--- src/rtl/auto_human_player.sv ---
// Automated human opponent for the 15-game controller: starts a game, answers each computer move
// with a legal pick and drives the enter_L handshake. Define STRATEGY_EN for win/block/centre picking.
module auto_human_player #(
  parameter int PRESS_CYC = 2,
  parameter int GAP_CYC   = 1,
  parameter int TIMEOUT   = 255
) (
  input  logic       clock,
  input  logic       reset_L,
  input  logic       start,
  input  logic [3:0] cMove,
  input  logic       win,
  output logic [3:0] hMove,
  output logic       enter_L,
  output logic       newGame_L,
  output logic       busy,
  output logic       done,
  output logic       timedOut,
  output logic [8:0] hMask,
  output logic [8:0] cMask
);

  localparam logic [2:0] S_IDLE  = 3'd0;
  localparam logic [2:0] S_NEWG  = 3'd1;
  localparam logic [2:0] S_WAITC = 3'd2;
  localparam logic [2:0] S_PICK  = 3'd3;
  localparam logic [2:0] S_SETUP = 3'd4;
  localparam logic [2:0] S_PRESS = 3'd5;
  localparam logic [2:0] S_REL   = 3'd6;
  localparam logic [2:0] S_DONE  = 3'd7;

  logic [2:0] state_q, state_d;
  logic [3:0] hmove_q, hmove_d, lastc_q, lastc_d, cnt_q, cnt_d;
  logic [8:0] hmask_q, hmask_d, cmask_q, cmask_d;
  logic [7:0] tmo_q, tmo_d;
  logic       tout_q, tout_d, winseen_q, winseen_d;

  // Triple t is hit when it holds bit b and every member of t is present in m.
  function automatic logic hit(input logic [8:0] m, input logic [8:0] b, input logic [8:0] t);
    return ((t & b) != 9'd0) && ((m & t) == t);
  endfunction

  // The eight 3-subsets of 1..9 summing to 15, restricted to those containing b.
  function automatic logic line_hit(input logic [8:0] m, input logic [8:0] b);
    return hit(m, b, 9'h111) || hit(m, b, 9'h0A1) || hit(m, b, 9'h10A) || hit(m, b, 9'h092) ||
           hit(m, b, 9'h062) || hit(m, b, 9'h08C) || hit(m, b, 9'h054) || hit(m, b, 9'h038);
  endfunction

  function automatic logic [3:0] complete_n(input logic [8:0] own, input logic [8:0] taken);
    logic [3:0] n;
    logic [8:0] b;
    n = 4'd0;
    for (int i = 8; i >= 0; i--) begin
      b = 9'd1 << i;
      if ((taken & b) == 9'd0 && line_hit(own | b, b)) n = 4'(i + 1);
    end
    return n;
  endfunction

  function automatic logic [3:0] pick_n(input logic [8:0] hm, input logic [8:0] cm);
    logic [8:0] taken;
    logic [3:0] lowest;
`ifdef STRATEGY_EN
    logic [3:0] w, bl;
`endif
    taken  = hm | cm;
    lowest = 4'd0;
    for (int i = 8; i >= 0; i--)
      if ((taken & (9'd1 << i)) == 9'd0) lowest = 4'(i + 1);
`ifdef STRATEGY_EN
    w  = complete_n(hm, taken);
    bl = complete_n(cm, taken);
    if (w != 4'd0)                 return w;
    else if (bl != 4'd0)           return bl;
    else if (taken[4] == 1'b0)     return 4'd5;
    else                           return lowest;
`else
    return lowest;
`endif
  endfunction

  logic [8:0] cbit, hbit, cmask_new;
  logic       new_mv, full;
  logic [3:0] pick_w;

  assign cbit      = 9'd1 << (cMove - 4'd1);
  assign hbit      = 9'd1 << (hmove_q - 4'd1);
  assign cmask_new = cmask_q | cbit;
  // Compare against lastC rather than edge-detect so a move posted outside WAIT_C is still seen.
  assign new_mv    = (cMove != 4'd0) && (cMove <= 4'd9) && (cMove != lastc_q) &&
                     ((cmask_q & cbit) == 9'd0);
  assign full      = &(hmask_q | cmask_q);
  assign pick_w    = pick_n(hmask_q, cmask_q);

  always_comb begin
    state_d   = state_q;
    hmove_d   = hmove_q;
    lastc_d   = lastc_q;
    cnt_d     = cnt_q;
    hmask_d   = hmask_q;
    cmask_d   = cmask_q;
    tmo_d     = tmo_q;
    tout_d    = tout_q;
    winseen_d = winseen_q;
    case (state_q)
      S_IDLE, S_DONE: if (start) begin
        state_d   = S_NEWG;
        hmask_d   = 9'd0;
        cmask_d   = 9'd0;
        lastc_d   = 4'd0;
        tout_d    = 1'b0;
        cnt_d     = 4'd0;
        tmo_d     = 8'd0;
        winseen_d = 1'b0;
      end
      S_NEWG: begin
        state_d = S_WAITC;
        tmo_d   = 8'd0;
      end
      S_WAITC: begin
        if (new_mv) begin
          cmask_d = cmask_new;
          lastc_d = cMove;
          tmo_d   = 8'd0;
          state_d = (win || line_hit(cmask_new, 9'h1FF)) ? S_DONE : S_PICK;
        end else if (win) begin
          state_d = S_DONE;
        end else if (tmo_q == 8'(TIMEOUT - 1)) begin
          tout_d  = 1'b1;
          state_d = S_DONE;
        end else begin
          tmo_d = tmo_q + 8'd1;
        end
      end
      S_PICK: begin
        if (win || full) state_d = S_DONE;
        else begin
          hmove_d = pick_w;
          cnt_d   = 4'd0;
          state_d = S_SETUP;
        end
      end
      S_SETUP: begin
        if (win) state_d = S_DONE;
        else if (cnt_q == 4'(GAP_CYC - 1)) begin
          cnt_d   = 4'd0;
          hmask_d = hmask_q | hbit;
          state_d = S_PRESS;
        end else cnt_d = cnt_q + 4'd1;
      end
      // A press in flight always completes so enter_L is never abandoned low.
      S_PRESS: begin
        if (win) winseen_d = 1'b1;
        if (cnt_q == 4'(PRESS_CYC - 1)) begin
          cnt_d   = 4'd0;
          state_d = S_REL;
        end else cnt_d = cnt_q + 4'd1;
      end
      S_REL: begin
        if (win) winseen_d = 1'b1;
        if (cnt_q == 4'(GAP_CYC - 1)) begin
          cnt_d   = 4'd0;
          tmo_d   = 8'd0;
          state_d = (winseen_q || win) ? S_DONE : S_WAITC;
        end else cnt_d = cnt_q + 4'd1;
      end
      default: state_d = S_IDLE;
    endcase
  end

  always_ff @(posedge clock or negedge reset_L) begin
    if (!reset_L) begin
      state_q   <= S_IDLE;
      hmove_q   <= 4'd0;
      lastc_q   <= 4'd0;
      cnt_q     <= 4'd0;
      hmask_q   <= 9'd0;
      cmask_q   <= 9'd0;
      tmo_q     <= 8'd0;
      tout_q    <= 1'b0;
      winseen_q <= 1'b0;
    end else begin
      state_q   <= state_d;
      hmove_q   <= hmove_d;
      lastc_q   <= lastc_d;
      cnt_q     <= cnt_d;
      hmask_q   <= hmask_d;
      cmask_q   <= cmask_d;
      tmo_q     <= tmo_d;
      tout_q    <= tout_d;
      winseen_q <= winseen_d;
    end
  end

  assign hMove     = hmove_q;
  assign enter_L   = (state_q != S_PRESS);
  assign newGame_L = (state_q != S_NEWG);
  assign busy      = (state_q != S_IDLE) && (state_q != S_DONE);
  assign done      = (state_q == S_DONE);
  assign timedOut  = tout_q;
  assign hMask     = hmask_q;
  assign cMask     = cmask_q;

endmodule

--- config.mk ---
export PLATFORM = ihp-sg13g2
export DESIGN_NAME = auto_human_player
export DESIGN_NICKNAME = d
export VERILOG_FILES = /design/src/rtl/auto_human_player.sv
export SDC_FILE = /design/constraint.sdc
export NUM_CORES = 1
export LEC_CHECK = 0
export ABC_AREA = 1
export BUFFER_PORTS_ARGS = -buffer_cell sg13g2_buf_2
export CORE_MARGIN = 35
export CORE_UTILIZATION = 45
export DETAILED_ROUTE_END_ITERATION = 10
export HOLD_SLACK_MARGIN = 0.05
export MAX_ROUTING_LAYER = Metal4
export PLACE_DENSITY = 0.65
export SETUP_SLACK_MARGIN = 0.1
export SYNTH_ARGS = -nofsm -noshare
export SYNTH_HDL_FRONTEND = slang
export SYNTH_SLANG_ARGS = --single-unit
--- constraint.sdc ---
create_clock -name clock -period 1.5 [get_ports clock]
set_clock_uncertainty 0.05 [all_clocks]
set_input_delay 0 -clock clock [delete_from_list [all_inputs] [get_ports clock]]
set_output_delay 0 -clock clock [all_outputs]
set_load 0.05 [all_outputs]
--- ihp-sg13g2_excerpts/config.mk ---
# Excerpt of ihp-sg13g2/config.mk
# A value set with ?= is a default, which the design's own settings replace.
export DONT_USE_CELLS += \
sg13g2_lgcp_1 \
sg13g2_sighold \
sg13g2_slgcp_1 \
sg13g2_dfrbp_2
export IO_PLACER_V ?= Metal2
export IO_PLACER_H ?= Metal3
export CORE_MARGIN ?= 17.5
export PLACE_DENSITY ?= 0.65
export MIN_ROUTING_LAYER    ?= Metal2
export MAX_ROUTING_LAYER    ?= Metal5
--- ihp-sg13g2_excerpts/tech.lef ---
# Excerpt of ihp-sg13g2/lef/sg13g2_tech.lef
LAYER Metal1
  TYPE ROUTING ;
  DIRECTION HORIZONTAL ;
  PITCH 0.42 ;
  WIDTH 0.16 ;
END Metal1
LAYER Metal2
  TYPE ROUTING ;
  DIRECTION VERTICAL ;
  PITCH 0.48 ;
  WIDTH 0.20 ;
END Metal2
LAYER Metal3
  TYPE ROUTING ;
  DIRECTION HORIZONTAL ;
  PITCH 0.42 ;
  WIDTH 0.20 ;
END Metal3
LAYER Metal4
  TYPE ROUTING ;
  DIRECTION VERTICAL ;
  PITCH 0.48 ;
  WIDTH 0.20 ;
END Metal4
LAYER Metal5
  TYPE ROUTING ;
  DIRECTION HORIZONTAL ;
  PITCH 0.42 ;
  WIDTH 0.20 ;
END Metal5
# Excerpt of ihp-sg13g2/lef/sg13g2_stdcell.lef
SITE CoreSite
  CLASS CORE ;
  SIZE 0.48 BY 3.78 ;
END CoreSite
--- ihp-sg13g2_excerpts/setRC.tcl ---
# Excerpt of ihp-sg13g2/setRC.tcl
# kohm/um and pF/um, for estimates until the routed wires are extracted.
set_layer_rc -layer Metal2 -resistance 2.53519E-03 -capacitance 1.69121E-04
set_layer_rc -layer Metal3 -resistance 1.54329E-03 -capacitance 1.82832E-04
set_layer_rc -layer Metal4 -resistance 6.31424E-04 -capacitance 1.66454E-04
set_layer_rc -layer Metal5 -resistance 6.84051E-04 -capacitance 8.57431E-05
set_wire_rc -signal -resistance 2.07259E-03 -capacitance 1.73072E-04
set_wire_rc -clock -resistance 2.48603E-03 -capacitance 1.44812E-04
--- ihp-sg13g2_excerpts/cells.lib ---
/* Excerpt of the cell library that the flow read, with its values unchanged. It holds, for a
   selection of cell families, the type with the most total area after synthesis of run 1. It also
   covers part of the worst setup path after layout of run 1. Delay tables are given for some arcs
   of that path. Further tables are examples, with their first few index points only. Everything
   else is left out. */
/* ihp-sg13g2/lib/sg13g2_stdcell_typ_1p20V_25C.lib */
library (sg13g2_stdcell_typ_1p20V_25C) {
  delay_model : table_lookup;
  capacitive_load_unit (1,pf);
  leakage_power_unit : "1pW";
  time_unit : "1ns";
  voltage_unit : "1V";
  nom_temperature : 25;
  nom_voltage : 1.2;
  operating_conditions (sg13g2_stdcell_typ_1p20V_25C) {
    process : 1;
    temperature : 25;
    voltage : 1.2;
  }
  power_lut_template (POWER_7x7ds1) {
    variable_1 : input_transition_time;
    variable_2 : total_output_net_capacitance;
  }
  lu_table_template (TIMING_DELAY_7x7ds1) {
    variable_1 : input_net_transition;
    variable_2 : total_output_net_capacitance;
  }
  power_lut_template (passive_POWER_7x1ds1) {
    variable_1 : input_transition_time;
  }
  cell (sg13g2_buf_1) {
    area : 7.2576;
    pin (X) {
      direction : "output";
      function : "A";
      timing () {
        related_pin : "A";
        timing_sense : positive_unate;
        timing_type : combinational;
        cell_fall (TIMING_DELAY_7x7ds1) {
          index_1 ("0.0186, 0.0966, 0.174, 0.3294, 0.6408, 1.263, 2.5074");
          index_2 ("0.001, 0.0234, 0.039, 0.0648, 0.108, 0.18, 0.3");
          values ( \
            "0.0526983, 0.107891, 0.142774, 0.200168, 0.296146, 0.455843, 0.722237", \
            "0.0854813, 0.142136, 0.177085, 0.234525, 0.330515, 0.491617, 0.756459", \
            "0.105421, 0.163464, 0.198522, 0.256115, 0.352066, 0.511884, 0.778005", \
            "0.132725, 0.194589, 0.229552, 0.287209, 0.383192, 0.54323, 0.809102", \
            "0.16867, 0.237272, 0.27227, 0.32979, 0.425438, 0.585066, 0.851331", \
            "0.212305, 0.292907, 0.329177, 0.387075, 0.482603, 0.641712, 0.908017", \
            "0.262584, 0.362418, 0.402889, 0.463657, 0.559591, 0.719389, 0.985341" \
          );
        }
      }
    }
    pin (A) {
      direction : "input";
      capacitance : 0.00226339;
    }
  }
  cell (sg13g2_dfrbpq_1) {
    area : 48.9888;
    cell_leakage_power : 510.516;
    pin (Q) {
      direction : "output";
      function : "IQ";
    }
    pin (CLK) {
      direction : "input";
      capacitance : 0.00276968;
      internal_power () {
        rise_power (passive_POWER_7x1ds1) {
          index_1 ("0.0186, 0.0966");
          values ( \
            "0.0110468, 0.0106605" \
          );
        }
      }
    }
    pin (D) {
      direction : "input";
      capacitance : 0.00141962;
    }
    pin (RESET_B) {
      direction : "input";
      capacitance : 0.00508666;
    }
    ff (IQ,IQN) {
      clear : "RESET_B'";
      clocked_on : "CLK";
      next_state : "D";
    }
  }
  cell (sg13g2_inv_1) {
    area : 5.4432;
    cell_leakage_power : 63.0032;
    pin (Y) {
      direction : "output";
      function : "!(A)";
    }
    pin (A) {
      direction : "input";
      capacitance : 0.00286745;
    }
  }
  cell (sg13g2_nand2_1) {
    area : 7.2576;
    cell_leakage_power : 81.2456;
    pin (Y) {
      direction : "output";
      function : "!(A*B)";
      internal_power () {
        related_pin : "B";
        rise_power (POWER_7x7ds1) {
          index_1 ("0.0186, 0.0966, 0.174");
          index_2 ("0.001, 0.0234");
          values ( \
            "0.00191815, 0.00206323", \
            "0.00176814, 0.00192937", \
            "0.00188254, 0.00186873" \
          );
        }
      }
    }
    pin (A) {
      direction : "input";
      capacitance : 0.00288593;
    }
    pin (B) {
      direction : "input";
      capacitance : 0.00297812;
    }
  }
  cell (sg13g2_nand2b_1) {
    area : 9.072;
    pin (Y) {
      direction : "output";
      function : "!(!A_N*B)";
      timing () {
        related_pin : "B";
        timing_sense : negative_unate;
        timing_type : combinational;
        cell_fall (TIMING_DELAY_7x7ds1) {
          index_1 ("0.0186, 0.0966, 0.174, 0.3294, 0.6408, 1.263, 2.5074");
          index_2 ("0.001, 0.0234, 0.039, 0.0648, 0.108, 0.18, 0.3");
          values ( \
            "0.0378554, 0.132506, 0.196462, 0.302053, 0.478916, 0.773413, 1.26427", \
            "0.0611691, 0.167966, 0.232847, 0.338875, 0.515902, 0.81089, 1.30158", \
            "0.0754259, 0.198831, 0.266945, 0.37446, 0.551809, 0.846785, 1.33795", \
            "0.0940075, 0.24977, 0.326231, 0.441276, 0.622631, 0.918241, 1.40941", \
            "0.118875, 0.329258, 0.423382, 0.556032, 0.754215, 1.0608, 1.55492", \
            "0.15409, 0.447406, 0.570418, 0.737968, 0.97323, 1.31611, 1.83709", \
            "0.205912, 0.609021, 0.783527, 1.00924, 1.31097, 1.72908, 2.32408" \
          );
        }
      }
    }
    pin (A_N) {
      direction : "input";
      capacitance : 0.00224218;
    }
    pin (B) {
      direction : "input";
      capacitance : 0.00302537;
    }
  }
  cell (sg13g2_o21ai_1) {
    area : 9.072;
    pin (Y) {
      direction : "output";
      function : "!((A1+A2)*B1)";
      timing () {
        related_pin : "A2";
        timing_sense : negative_unate;
        timing_type : combinational;
        cell_fall (TIMING_DELAY_7x7ds1) {
          index_1 ("0.0186, 0.0966, 0.174, 0.3294, 0.6408, 1.263, 2.5074");
          index_2 ("0.001, 0.0234, 0.039, 0.0648, 0.108, 0.18, 0.3");
          values ( \
            "0.0393224, 0.133673, 0.19786, 0.304057, 0.481726, 0.777599, 1.27088", \
            "0.0625656, 0.168741, 0.233757, 0.340186, 0.518086, 0.81456, 1.30742", \
            "0.0752713, 0.197652, 0.26575, 0.373535, 0.551716, 0.848064, 1.34173", \
            "0.0903018, 0.244209, 0.320506, 0.435625, 0.617644, 0.914489, 1.40805", \
            "0.105905, 0.314431, 0.408094, 0.540585, 0.739224, 1.04678, 1.54334", \
            "0.119384, 0.412472, 0.536391, 0.703169, 0.938571, 1.28172, 1.80436", \
            "0.127418, 0.532428, 0.707497, 0.935265, 1.23622, 1.65535, 2.25106" \
          );
        }
      }
    }
    pin (A1) {
      direction : "input";
      capacitance : 0.00337155;
    }
    pin (A2) {
      direction : "input";
      capacitance : 0.0033406;
    }
    pin (B1) {
      direction : "input";
      capacitance : 0.00320963;
    }
  }
}
## Cells and area after synthesis of run 1, for the excerpt's cell types

Instances and area:

| library cell | number | area (um^2) |
|---|---|---|
| dfrbpq_1 | 43 | 2106.5 |
| nand2_1 | 93 | 675.0 |
| inv_1 | 55 | 299.4 |
| o21ai_1 | 25 | 226.8 |
| nand2b_1 | 8 | 72.6 |
| buf_1 | 1 | 7.3 |
| other types (23) | 154 | 1489.5 |
| all cells | 379 | 4877.0 |

## Cell delays on the worst setup path of the routed design of run 1

Loads are pin plus wire capacitance. Wire resistance can move a delay away from a plain table lookup.

| launch | value |
|---|---|
| path type | register -> register |
| clock arrival at the launching flip-flop | 0.2319 ns |

Arcs:

| library cell | arc | edge in and out | input wire delay (ns) | input slew (ns) | fanout | output load (pF) | arc delay (ns) |
|---|---|---|---|---|---|---|---|
| dfrbpq_2 | CLK to Q | rise to fall | 0.0000 | 0.0479 | 6 | 0.0275 | 0.2168 |
| nor2_2 | A to Y | fall to rise | 0.0001 | 0.0546 | 3 | 0.0146 | 0.0926 |
| o21ai_1 | A2 to Y | rise to fall | 0.0001 | 0.0790 | 2 | 0.0074 | 0.0870 |
| buf_2 | A to X | fall to fall | 0.0000 | 0.0668 | 3 | 0.0157 | 0.1034 |
| buf_1 | A to X | fall to fall | 0.0001 | 0.0371 | 2 | 0.0099 | 0.0825 |
| buf_1 | A to X | fall to fall | 0.0002 | 0.0398 | 1 | 0.0056 | 0.0730 |
| nand3_1 | A to Y | fall to rise | 0.0001 | 0.0273 | 1 | 0.0058 | 0.0425 |
| nand2b_1 | B to Y | rise to fall | 0.0001 | 0.0589 | 1 | 0.0072 | 0.0778 |
| a21oi_2 | B1 to Y | fall to rise | 0.0001 | 0.0571 | 4 | 0.0187 | 0.1077 |
| nand2_2 | B to Y | rise to fall | 0.0002 | 0.1057 | 5 | 0.0252 | 0.1196 |
| buf_1 | A to X | fall to fall | 0.0001 | 0.0932 | 2 | 0.0092 | 0.1046 |
| nor2_1 | B to Y | fall to rise | 0.0001 | 0.0389 | 1 | 0.0054 | 0.0680 |
| a21oi_1 | B1 to Y | rise to fall | 0.0000 | 0.0639 | 1 | 0.0021 | 0.0381 |

| end of the path | value |
|---|---|
| data arrival time | 1.4468 ns |
| required time | 1.5650 ns |
| slack | 0.1182 ns |

==> results.py, run 1 <==
metrics = {
    "clock_tree": {
        "tritoncts": "done",
        "cts-root-buf": "buf_4",
        "clock_sinks": 43,
        "clk_path_buf_depth": 2,
        "insertion_delay_ns": 0.23,
        "cts_buffers": 9,
        "cts_max_level": 3,
        "clkTransAtPathRegs_ns": 0.05,
    },
    "setup_path": {
        "cp_data_arrival_time_ns": 1.45,
        "path_buf_inv": 4,
        "crit_chain": "nor2_2 > o21ai_1 > buf_2 > buf_1 > buf_1 > nand3_1 > nand2b_1 > a21oi_2 > nand2_2 > buf_1 > nor2_1 > a21oi_1",
        "critPathTopFamily": "simple AND/OR/NAND/NOR gates",
        "critPathMaxFanout": 6,
        "cp.required_ns": 1.56,
        "critPathMaxStageDelay_ns": 0.22,
        "worstSetupPathType": "register to register",
        "start_kind": "register",
        "cpMostUsedCell": "buf_1",
        "slowest_stage": "dfrbpq_2",
        "cp-end-kind": "register",
    },
    "route": {
        "drt-vias-per-instance": 5.59,
        "routedWlPerCell_um": 21.9,
        "metal4RoutedLength_um": 199,
        "dr.pass1.iters": 4,
        "drt_iter0_markers": 123,
        "ant_nets": 0,
        "routed-via-count": 2670,
        "metal3_length_um": 4690,
        "drc": 0,
        "drt-metal2-wl_um": 5570,
        "drt-total-wl_um": 10500,
    },
    "floorplanning": {
        "taps": 0,
        "rows": 26,
        "dieArea_um2": 30300,
        "die_w_um": 174,
        "core_um2": 10200,
        "die_h_um": 174,
        "start_util": 0.479,
        "num_io_pins": 35,
    },
    "finish": {
        "area_growth_pct": 19.9,
        "diodes": 0,
        "fin_util": 0.574,
        "fillerInstances": 591,
        "final_cells": 478,
        "final_cell_mix": "nand2_1 (87), inv_1 (51), buf_1 (41)",
        "nets": 481,
        "final_layout_size_suffix_gt1_frac": 0.199,
        "final_common_cell": "nand2_1",
    },
    "yosys": {
        "synth_cells": 379,
        "synth.yosys.warnings": 1,
        "synth_top_area_frac": 0.432,
        "ys_seq_area_frac": 0.432,
        "syn_nets": 387,
        "yosys.area.top_type": "dfrbpq_1",
        "ys.flop_type": "dfrbpq_1",
        "netlist_area_um2": 4880,
        "synth_cell_types": 29,
        "synth.avg_cell_area_um2": 12.9,
        "synth-seq-cells": 43,
        "synth_area_leaders": "dfrbpq_1 (43%), nand2_1 (14%), inv_1 (6.1%), a21oi_1 (5.8%), nor2_1 (5.1%)",
    },
    "sta": {
        "worst_pin_slew_ns": 0.304,
        "fmax_ghz": 0.724,
        "drv_fanout": 0,
        "slew_headroom": 0.879,
        "finalHoldViolCount": 0,
        "rsz0062_at_grt": "true",
        "min_period_ns": 1.38,
        "fin_crit_sh": 0.921,
        "drv_slew": 0,
        "setup_violations": 0,
    },
    "worst_hold_path": {
        "min_path_type": "primary input to register",
    },
    "power_and_ir_drop": {
        "power.density_nw_per_um2": 800,
        "finalPower_mw": 4.68,
        "p_leak_nw": 295,
        "peakVddDrop_mv": 11.2,
    },
    "global_route": {
        "grt_use_total": 0.0623,
        "grt_pass1_wl_um": 16000,
        "gr-total-overflow": 0,
        "grt_pass1_vias": 2645,
        "grt_max_degree": 9,
        "antenna_found_initial": 0,
    },
    "placed_design": {
        "port-buffer-count": 34,
        "place_hpwl_um": 8020,
        "placedCellCount": 429,
        "finalWeightedCongestion": 0.635,
    },
    "outcome": {
        "status": "finished, final reports clean",
    },
    "flow_run": {
        "drv_cap": 0,
    },
}
==> worst min-delay path: stages <==
cell and delay [ns]:
buf_2 0.08, nor2_2 0.07, nand2_1 0.04, nand2_1 0.06, inv_1 0.06, a21oi_1 0.04
==> Yosys cell counts (all sizes together) (4+ instances only) <==
library cell	n
nor2	41
nand2b	8
a21oi	33
nor3	7
nor2b	6
a22oi	4
o21ai	25
inv	59
xnor2	7
dfrbpq	43
nand3	24
nand4	8
buf	5
nand2	98
==> state kept, by name, indices dropped and copies added (netlist names) <==
register,flops
tmo_q,8
timedOut,1
cnt_q,4
lastc_q,4
cMask,9
hMask,9
state_q,3
hMove,4
winseen_q,1
==> final cells by class <==
class | count | area, µm² | share of cell area
flip-flops and latches | 43 | 2120 | 0.362
multi-input cells | 272 | 2410 | 0.413
inverters | 59 | 348 | 0.0596
clock inverters | 5 | 27.2 | 0.00465
repair buffers | 88 | 798 | 0.136
clock buffers | 11 | 145 | 0.0248
==> power breakdown <==
part / internal [mW] / switching, mW / total (mW)
Combinational: 0.757 / 1.33 / 2.09
Sequential: 1.94 / 0.138 / 2.07
Clock: 0.245 / 0.272 / 0.518
==> per-stage QoR <==
stage / setup TNS [ns] / setup WS [ns] / hold WS [ns] / area, µm²
floorplan: -2.28 / -0.124 / 0.0470 / 4910
global placement: 0 / 0.147 / 0.177 / 5290
detailed placement: 0 / 0.136 / 0.194 / 5290
CTS: 0 / 0.111 / 0.0879 / 5570
global route: 0 / 0.0395 / 0.113 / 5850
finish: 0 / 0.118 / 0.110 / 5850
==> what timing repair did <==
action,CTS,global route
resized for setup,0,27
setup buffers,0,26
hold buffers,7,0
setup endpoints to repair,0,29
endpoints found under the hold margin,10,0
==> final timing paths <==
kind	end	slack (ns)	cells past startpoint	startpoint
min in group asynchronous	state_q[1]$_DFFE_PN0P_	0.31	2	reset_L
max in group asynchronous	lastc_q[3]$_DFFE_PN0P_	0.61	4	reset_L
max	tmo_q[4]$_DFFE_PN0P_	0.12	12	state_q[0]$_DFFE_PN0P_
min	cMask[2]$_DFFE_PN0P_	0.11	6	cMove[2]
max reg2reg	tmo_q[4]$_DFFE_PN0P_	0.12	12	state_q[0]$_DFFE_PN0P_
min reg2reg	timedOut$_DFFE_PN0P_	0.25	2	timedOut$_DFFE_PN0P_
==> metal layers <==
metal   global-route usage  up-vias  part of all wire
Metal5                   -        -                 0
Metal3              0.0750       41              0.45
Metal4                   0        0             0.019
Metal2               0.109     1182              0.53
Metal1                   -     1447                 -
==> logic make-up (layout without fill, tap and decap cells) <==
kind of cell | count (synthesis) | count (layout) | share of synthesized area
XOR/XNOR | 8 | 8 | 0.0238
flip-flops | 43 | 43 | 0.432
AO/OA/AOI/OAI | 66 | 66 | 0.130
AND/OR/NAND/NOR | 198 | 198 | 0.332
buffers and inverters | 64 | 163 | 0.0822
No activity file was read; power rests on OpenSTA's default activity.
==> inputs of run 2 (changes only) <==
- BUFFER_PORTS_ARGS: -buffer_cell sg13g2_buf_2 -> default
- CELL_PAD_IN_SITES_DETAIL_PLACEMENT: default -> 1
- CELL_PAD_IN_SITES_GLOBAL_PLACEMENT: default -> 2
- CORE_UTILIZATION: 45 -> 39
- DONT_BUFFER_PORTS: default -> 1
- PLACE_DENSITY: 0.65 -> default
- PLACE_DENSITY_LB_ADDON: default -> 0.1
==> results.py, run 2 (synthesized netlist as in run 1, its figures left out) <==
metrics = {
    "outcome": {
        "status": "finished with violations",
        "violations": "fanout limit",
    },
    "route": {
        "routedWlPerCell_um": 25.4,
        "drt-vias-per-instance": 5.86,
        "drt-total-wl_um": 11900,
        "drt_iter0_markers": 131,
        "drc": 0,
        "ant_nets": 0,
        "dr.pass1.iters": 4,
        "routed-via-count": 2742,
    },
    "placed_design": {
        "port-buffer-count": 0,
        "finalWeightedCongestion": 0.614,
        "placedCellCount": 409,
        "place_hpwl_um": 8780,
        "dp_slack_ns": 0.0612,
    },
    "finish": {
        "final_layout_size_suffix_gt1_frac": 0.177,
        "fillerInstances": 886,
        "final_cell_mix": "nand2_1 (80), inv_1 (51), buf_1 (51)",
        "final_common_cell": "nand2_1",
        "final_cells": 468,
        "fin_util": 0.502,
        "diodes": 0,
        "multi_input_area_um2": 2470,
        "area_growth_pct": 21.2,
        "nets": 471,
        "seq_area_um2": 2120,
    },
    "setup_path": {
        "crit_chain": "nor2_2 > inv_2 > nor2_2 > inv_2 > nor2_2 > a21oi_2 > nand3_1 > buf_2 > nor2_2 > buf_8 > a21oi_2 > nand2_2 > o21ai_1",
        "critPathMaxFanout": 4,
        "slowest_stage": "dfrbpq_2",
        "start_kind": "register",
        "cpMostUsedCell": "nor2_2",
        "critPathTopFamily": "simple AND/OR/NAND/NOR gates",
        "reg2reg_from": "state_q[1]$_DFFE_PN0P_",
        "critPathMaxStageDelay_ns": 0.21,
        "worstSetupPathType": "register to register",
        "cp-startpoint": "state_q[1]$_DFFE_PN0P_",
        "cp_data_arrival_time_ns": 1.43,
        "r2r-end": "lastc_q[2]$_DFFE_PN0P_",
        "crit_end": "lastc_q[2]$_DFFE_PN0P_",
        "cp_num_cells": 13,
        "cp.required_ns": 1.56,
        "r2r_cells": 13,
        "path_buf_inv": 4,
        "cp-end-kind": "register",
        "regToRegSetupSlack_ns": 0.14,
    },
    "power_and_ir_drop": {
        "p_leak_nw": 343,
        "peakVddDrop_mv": 14.0,
        "finalPower_mw": 4.85,
        "power.density_nw_per_um2": 821,
    },
    "global_route": {
        "grt_pass1_vias": 2771,
        "grt_max_degree": 44,
        "grt_pass1_wl_um": 18100,
        "grt_use_total": 0.0644,
        "antenna_found_initial": 0,
        "gr-total-overflow": 0,
    },
    "clock_tree": {
        "cts_buffers": 9,
        "tritoncts": "done",
        "clk_path_buf_depth": 2,
        "cts_max_level": 3,
        "clkTransAtPathRegs_ns": 0.05,
        "insertion_delay_ns": 0.24,
        "clock_sinks": 43,
        "cts-root-buf": "buf_4",
    },
    "sta": {
        "fin_crit_sh": 0.908,
        "drv_fanout": 1,
        "drv_slew": 0,
        "fmax_ghz": 0.734,
        "worst_pin_slew_ns": 0.479,
        "min_period_ns": 1.36,
        "finalHoldViolCount": 0,
        "setup_violations": 0,
        "slew_headroom": 0.809,
        "timing.hold.ws_ns": 0.0637,
        "setup_slack_ns": 0.138,
        "rsz0062_at_grt": "true",
    },
    "floorplanning": {
        "num_io_pins": 35,
        "dieArea_um2": 33100,
        "taps": 0,
        "core_um2": 11800,
        "die_h_um": 182,
        "rows": 28,
        "start_util": 0.414,
        "die_w_um": 182,
    },
    "flow_run": {
        "drv_cap": 0,
    },
    "worst_hold_path": {
        "hold_depth": 6,
        "min_path_type": "primary input to register",
    },
}
-- run 2: changes by cell type in the layout (fill, tap and decap cells not counted), sizes merged --
cell	before	now
buf	92	77
dlygate4sd2	0	2
dlygate4sd3	7	10
-- run 2: cell type report --
class | count | area share
clock inverters | 5 | 0.00460
flip-flops and latches | 43 | 0.358
clock buffers | 11 | 0.0246
multi-input cells | 272 | 0.417
inverters | 59 | 0.0595
repair buffers | 78 | 0.136
-- run 2: power breakdown --
part | internal [mW] | switching [mW]
Combinational | 0.844 | 1.33
Clock | 0.246 | 0.285
Sequential | 1.94 | 0.213
-- run 2: metal layers --
layer   vias up  global-route usage  wire length [µm]
Metal5        -                   -                 0
Metal1     1422                   -                 -
Metal3       37              0.0681              4810
Metal4        0                   0               164
Metal2     1283               0.124              6890
-- run 2: worst reg2reg max path: cells and delay by family, from the launching register on --
family | cells | stage delay, ns
AND/OR/NAND/NOR | 6 | 0.46
AO/OA/AOI/OAI | 3 | 0.22
flip-flops | 1 | 0.21
buffers and inverters | 4 | 0.30
-- run 2: metrics by stage --
step	TNS (ns)	instance area [µm²]
after floorplan	-2.28	4910
after global placement	0	5090
after global routing	0	5910
after detailed placement	0	5090
after CTS	0	5470
final	0	5910
-- run 2: worst min path at each step --
stage | start | end | slack (ns)
global route | win | state_q[2]$_DFFE_PN0P_ | 0.08
floorplan | reset_L | cMask[0]$_DFFE_PN0P_ | 0.05
finish | win | state_q[2]$_DFFE_PN0P_ | 0.06
detailed placement | reset_L | cnt_q[1]$_DFFE_PN0P_ | 0.08
CTS | reset_L | cnt_q[1]$_DFFE_PN0P_ | -0.17
global placement | reset_L | cnt_q[0]$_DFFE_PN0P_ | 0.08
-- run 2: timing repair --
item	CTS	global route
resized for setup	5	43
hold buffers	11	2
endpoints found under the setup margin	7	39
setup buffers	2	28
cloned	0	0
pin swaps	3	20
endpoints found under the hold margin	59	43
==> inputs of run 3 (changes only) <==
- RECOVER_POWER: default -> 100
==> results.py, run 3 (synthesized netlist as in run 1, its figures left out) <==
metrics = {
    "power_and_ir_drop": {
        "power.density_nw_per_um2": 825,
        "peakVddDrop_mv": 14.1,
        "p_leak_nw": 345,
        "finalPower_mw": 4.83,
    },
    "outcome": {
        "status": "finished with violations",
        "violations": "fanout limit",
    },
    "route": {
        "drt-vias-per-instance": 5.89,
        "ant_nets": 0,
        "dr.pass1.iters": 4,
        "routedWlPerCell_um": 25.3,
        "drc": 0,
        "drt-total-wl_um": 11800,
        "routed-via-count": 2757,
        "drt_iter0_markers": 123,
    },
    "placed_design": {
        "dpl_cell_area_um2": 5090,
        "place_hpwl_um": 8780,
        "finalWeightedCongestion": 0.614,
        "port-buffer-count": 0,
    },
    "clock_tree": {
        "clkTransAtPathRegs_ns": 0.05,
        "cts-root-buf": "buf_4",
        "clock_sinks": 43,
        "cts_max_level": 3,
        "tritoncts": "done",
        "insertion_delay_ns": 0.23,
        "cts_buffers": 9,
        "clk_path_buf_depth": 2,
    },
    "setup_path": {
        "cp_data_arrival_time_ns": 1.44,
        "critPathTopFamily": "simple AND/OR/NAND/NOR gates",
        "start_kind": "register",
        "crit_chain": "nor2_2 > inv_2 > nor2_2 > inv_2 > nor2_2 > a21oi_2 > nand3_1 > buf_2 > nor2_2 > buf_8 > a21oi_2 > nand2_2 > o21ai_1",
        "cp.required_ns": 1.56,
        "worstSetupPathType": "register to register",
        "path_buf_inv": 4,
        "critPathMaxStageDelay_ns": 0.21,
        "critPathMaxFanout": 4,
        "slowest_stage": "dfrbpq_1",
        "cp-end-kind": "register",
        "cpMostUsedCell": "nor2_2",
    },
    "floorplanning": {
        "num_io_pins": 35,
        "taps": 0,
        "dieArea_um2": 33100,
        "start_util": 0.414,
        "rows": 28,
        "die_h_um": 182,
        "core_um2": 11800,
        "die_w_um": 182,
    },
    "sta": {
        "rsz0062_at_grt": "true",
        "min_period_ns": 1.38,
        "drv_slew": 0,
        "worst_pin_slew_ns": 0.608,
        "drv_fanout": 1,
        "setup_violations": 0,
        "finalHoldViolCount": 0,
        "fin_setup_tns_ns": 0,
        "slew_headroom": 0.758,
        "fin_crit_sh": 0.920,
        "fmax_ghz": 0.725,
    },
    "global_route": {
        "grt_use_total": 0.0644,
        "gr-total-overflow": 0,
        "grt_pass1_vias": 2771,
        "grt_max_degree": 44,
        "grt_pass1_wl_um": 18100,
        "antenna_found_initial": 0,
    },
    "finish": {
        "final_cell_mix": "nand2_1 (82), buf_1 (53), inv_1 (51)",
        "final_layout_size_suffix_gt1_frac": 0.165,
        "final_common_cell": "nand2_1",
        "stdcell_area_um2": 5860,
        "area_growth_pct": 20.1,
        "nets": 471,
        "fin_util": 0.497,
        "diodes": 0,
    },
    "worst_hold_path": {
        "min_path_type": "primary input to register",
    },
    "flow_run": {
        "drv_cap": 0,
    },
}
==> run 3: final timing paths <==
path,to,cells past startpoint,startpoint,slack (ns)
setup / recovery,lastc_q[2]$_DFFE_PN0P_,13,state_q[0]$_DFFE_PN0P_,0.12
hold / removal,state_q[2]$_DFFE_PN0P_,6,win,0.07
setup reg to reg,lastc_q[2]$_DFFE_PN0P_,13,state_q[0]$_DFFE_PN0P_,0.12
hold reg to reg,tmo_q[3]$_DFFE_PN0P_,2,tmo_q[3]$_DFFE_PN0P_,0.25
max in group asynchronous,cMask[2]$_DFFE_PN0P_,2,reset_L,0.55
min in group asynchronous,cnt_q[1]$_DFFE_PN0P_,2,reset_L,0.81
==> run 3: cell type report <==
type                       instances  area [µm²]
clock buffer                      11         145
multi-input combinational        272        2460
timing repair buffer              78         764
fill                             889        5930
inverter                          59         352
clock inverter                     5        27.2
sequential                        43        2110
==> run 3: what timing repair did <==
| action | CTS | global route |
|---|---|---|
| endpoints found under the hold margin | 59 | 43 |
| pin swaps | 3 | 20 |
| hold buffers | 11 | 2 |
| setup buffers | 2 | 28 |
| gates cloned | 0 | 0 |
| endpoints found under the setup margin | 7 | 39 |
| gates resized for setup | 5 | 43 |
==> run 3: power breakdown <==
group	switching, mW	internal (mW)
registers	0.212	1.93
logic	1.33	0.832
clock network	0.283	0.246
==> run 3: metal layers <==
layer	track usage	vias up	wire length, µm
Metal1	-	1422	-
Metal2	0.124	1296	6800
Metal3	0.0681	39	4850
Metal4	0	0	178
Metal5	-	-	0
==> run 3: metrics by stage <==
step                      hold WS, ns  setup slack, ns  std cells
after floorplan                0.0470           -0.124        379
after global placement         0.0790           0.0779        409
after detailed placement       0.0783           0.0612        409
after CTS                      -0.174            0.103        438
after global routing           0.0792          -0.0217        468
final                          0.0682            0.120        468
==> run 3: worst reg2reg max path: cells and delay by family, from the launching register on <==
kind            cells  stage delay (ns)
buf+inv             4             0.30
flops               1             0.21
simple gates        6             0.48
compound gates      3             0.23
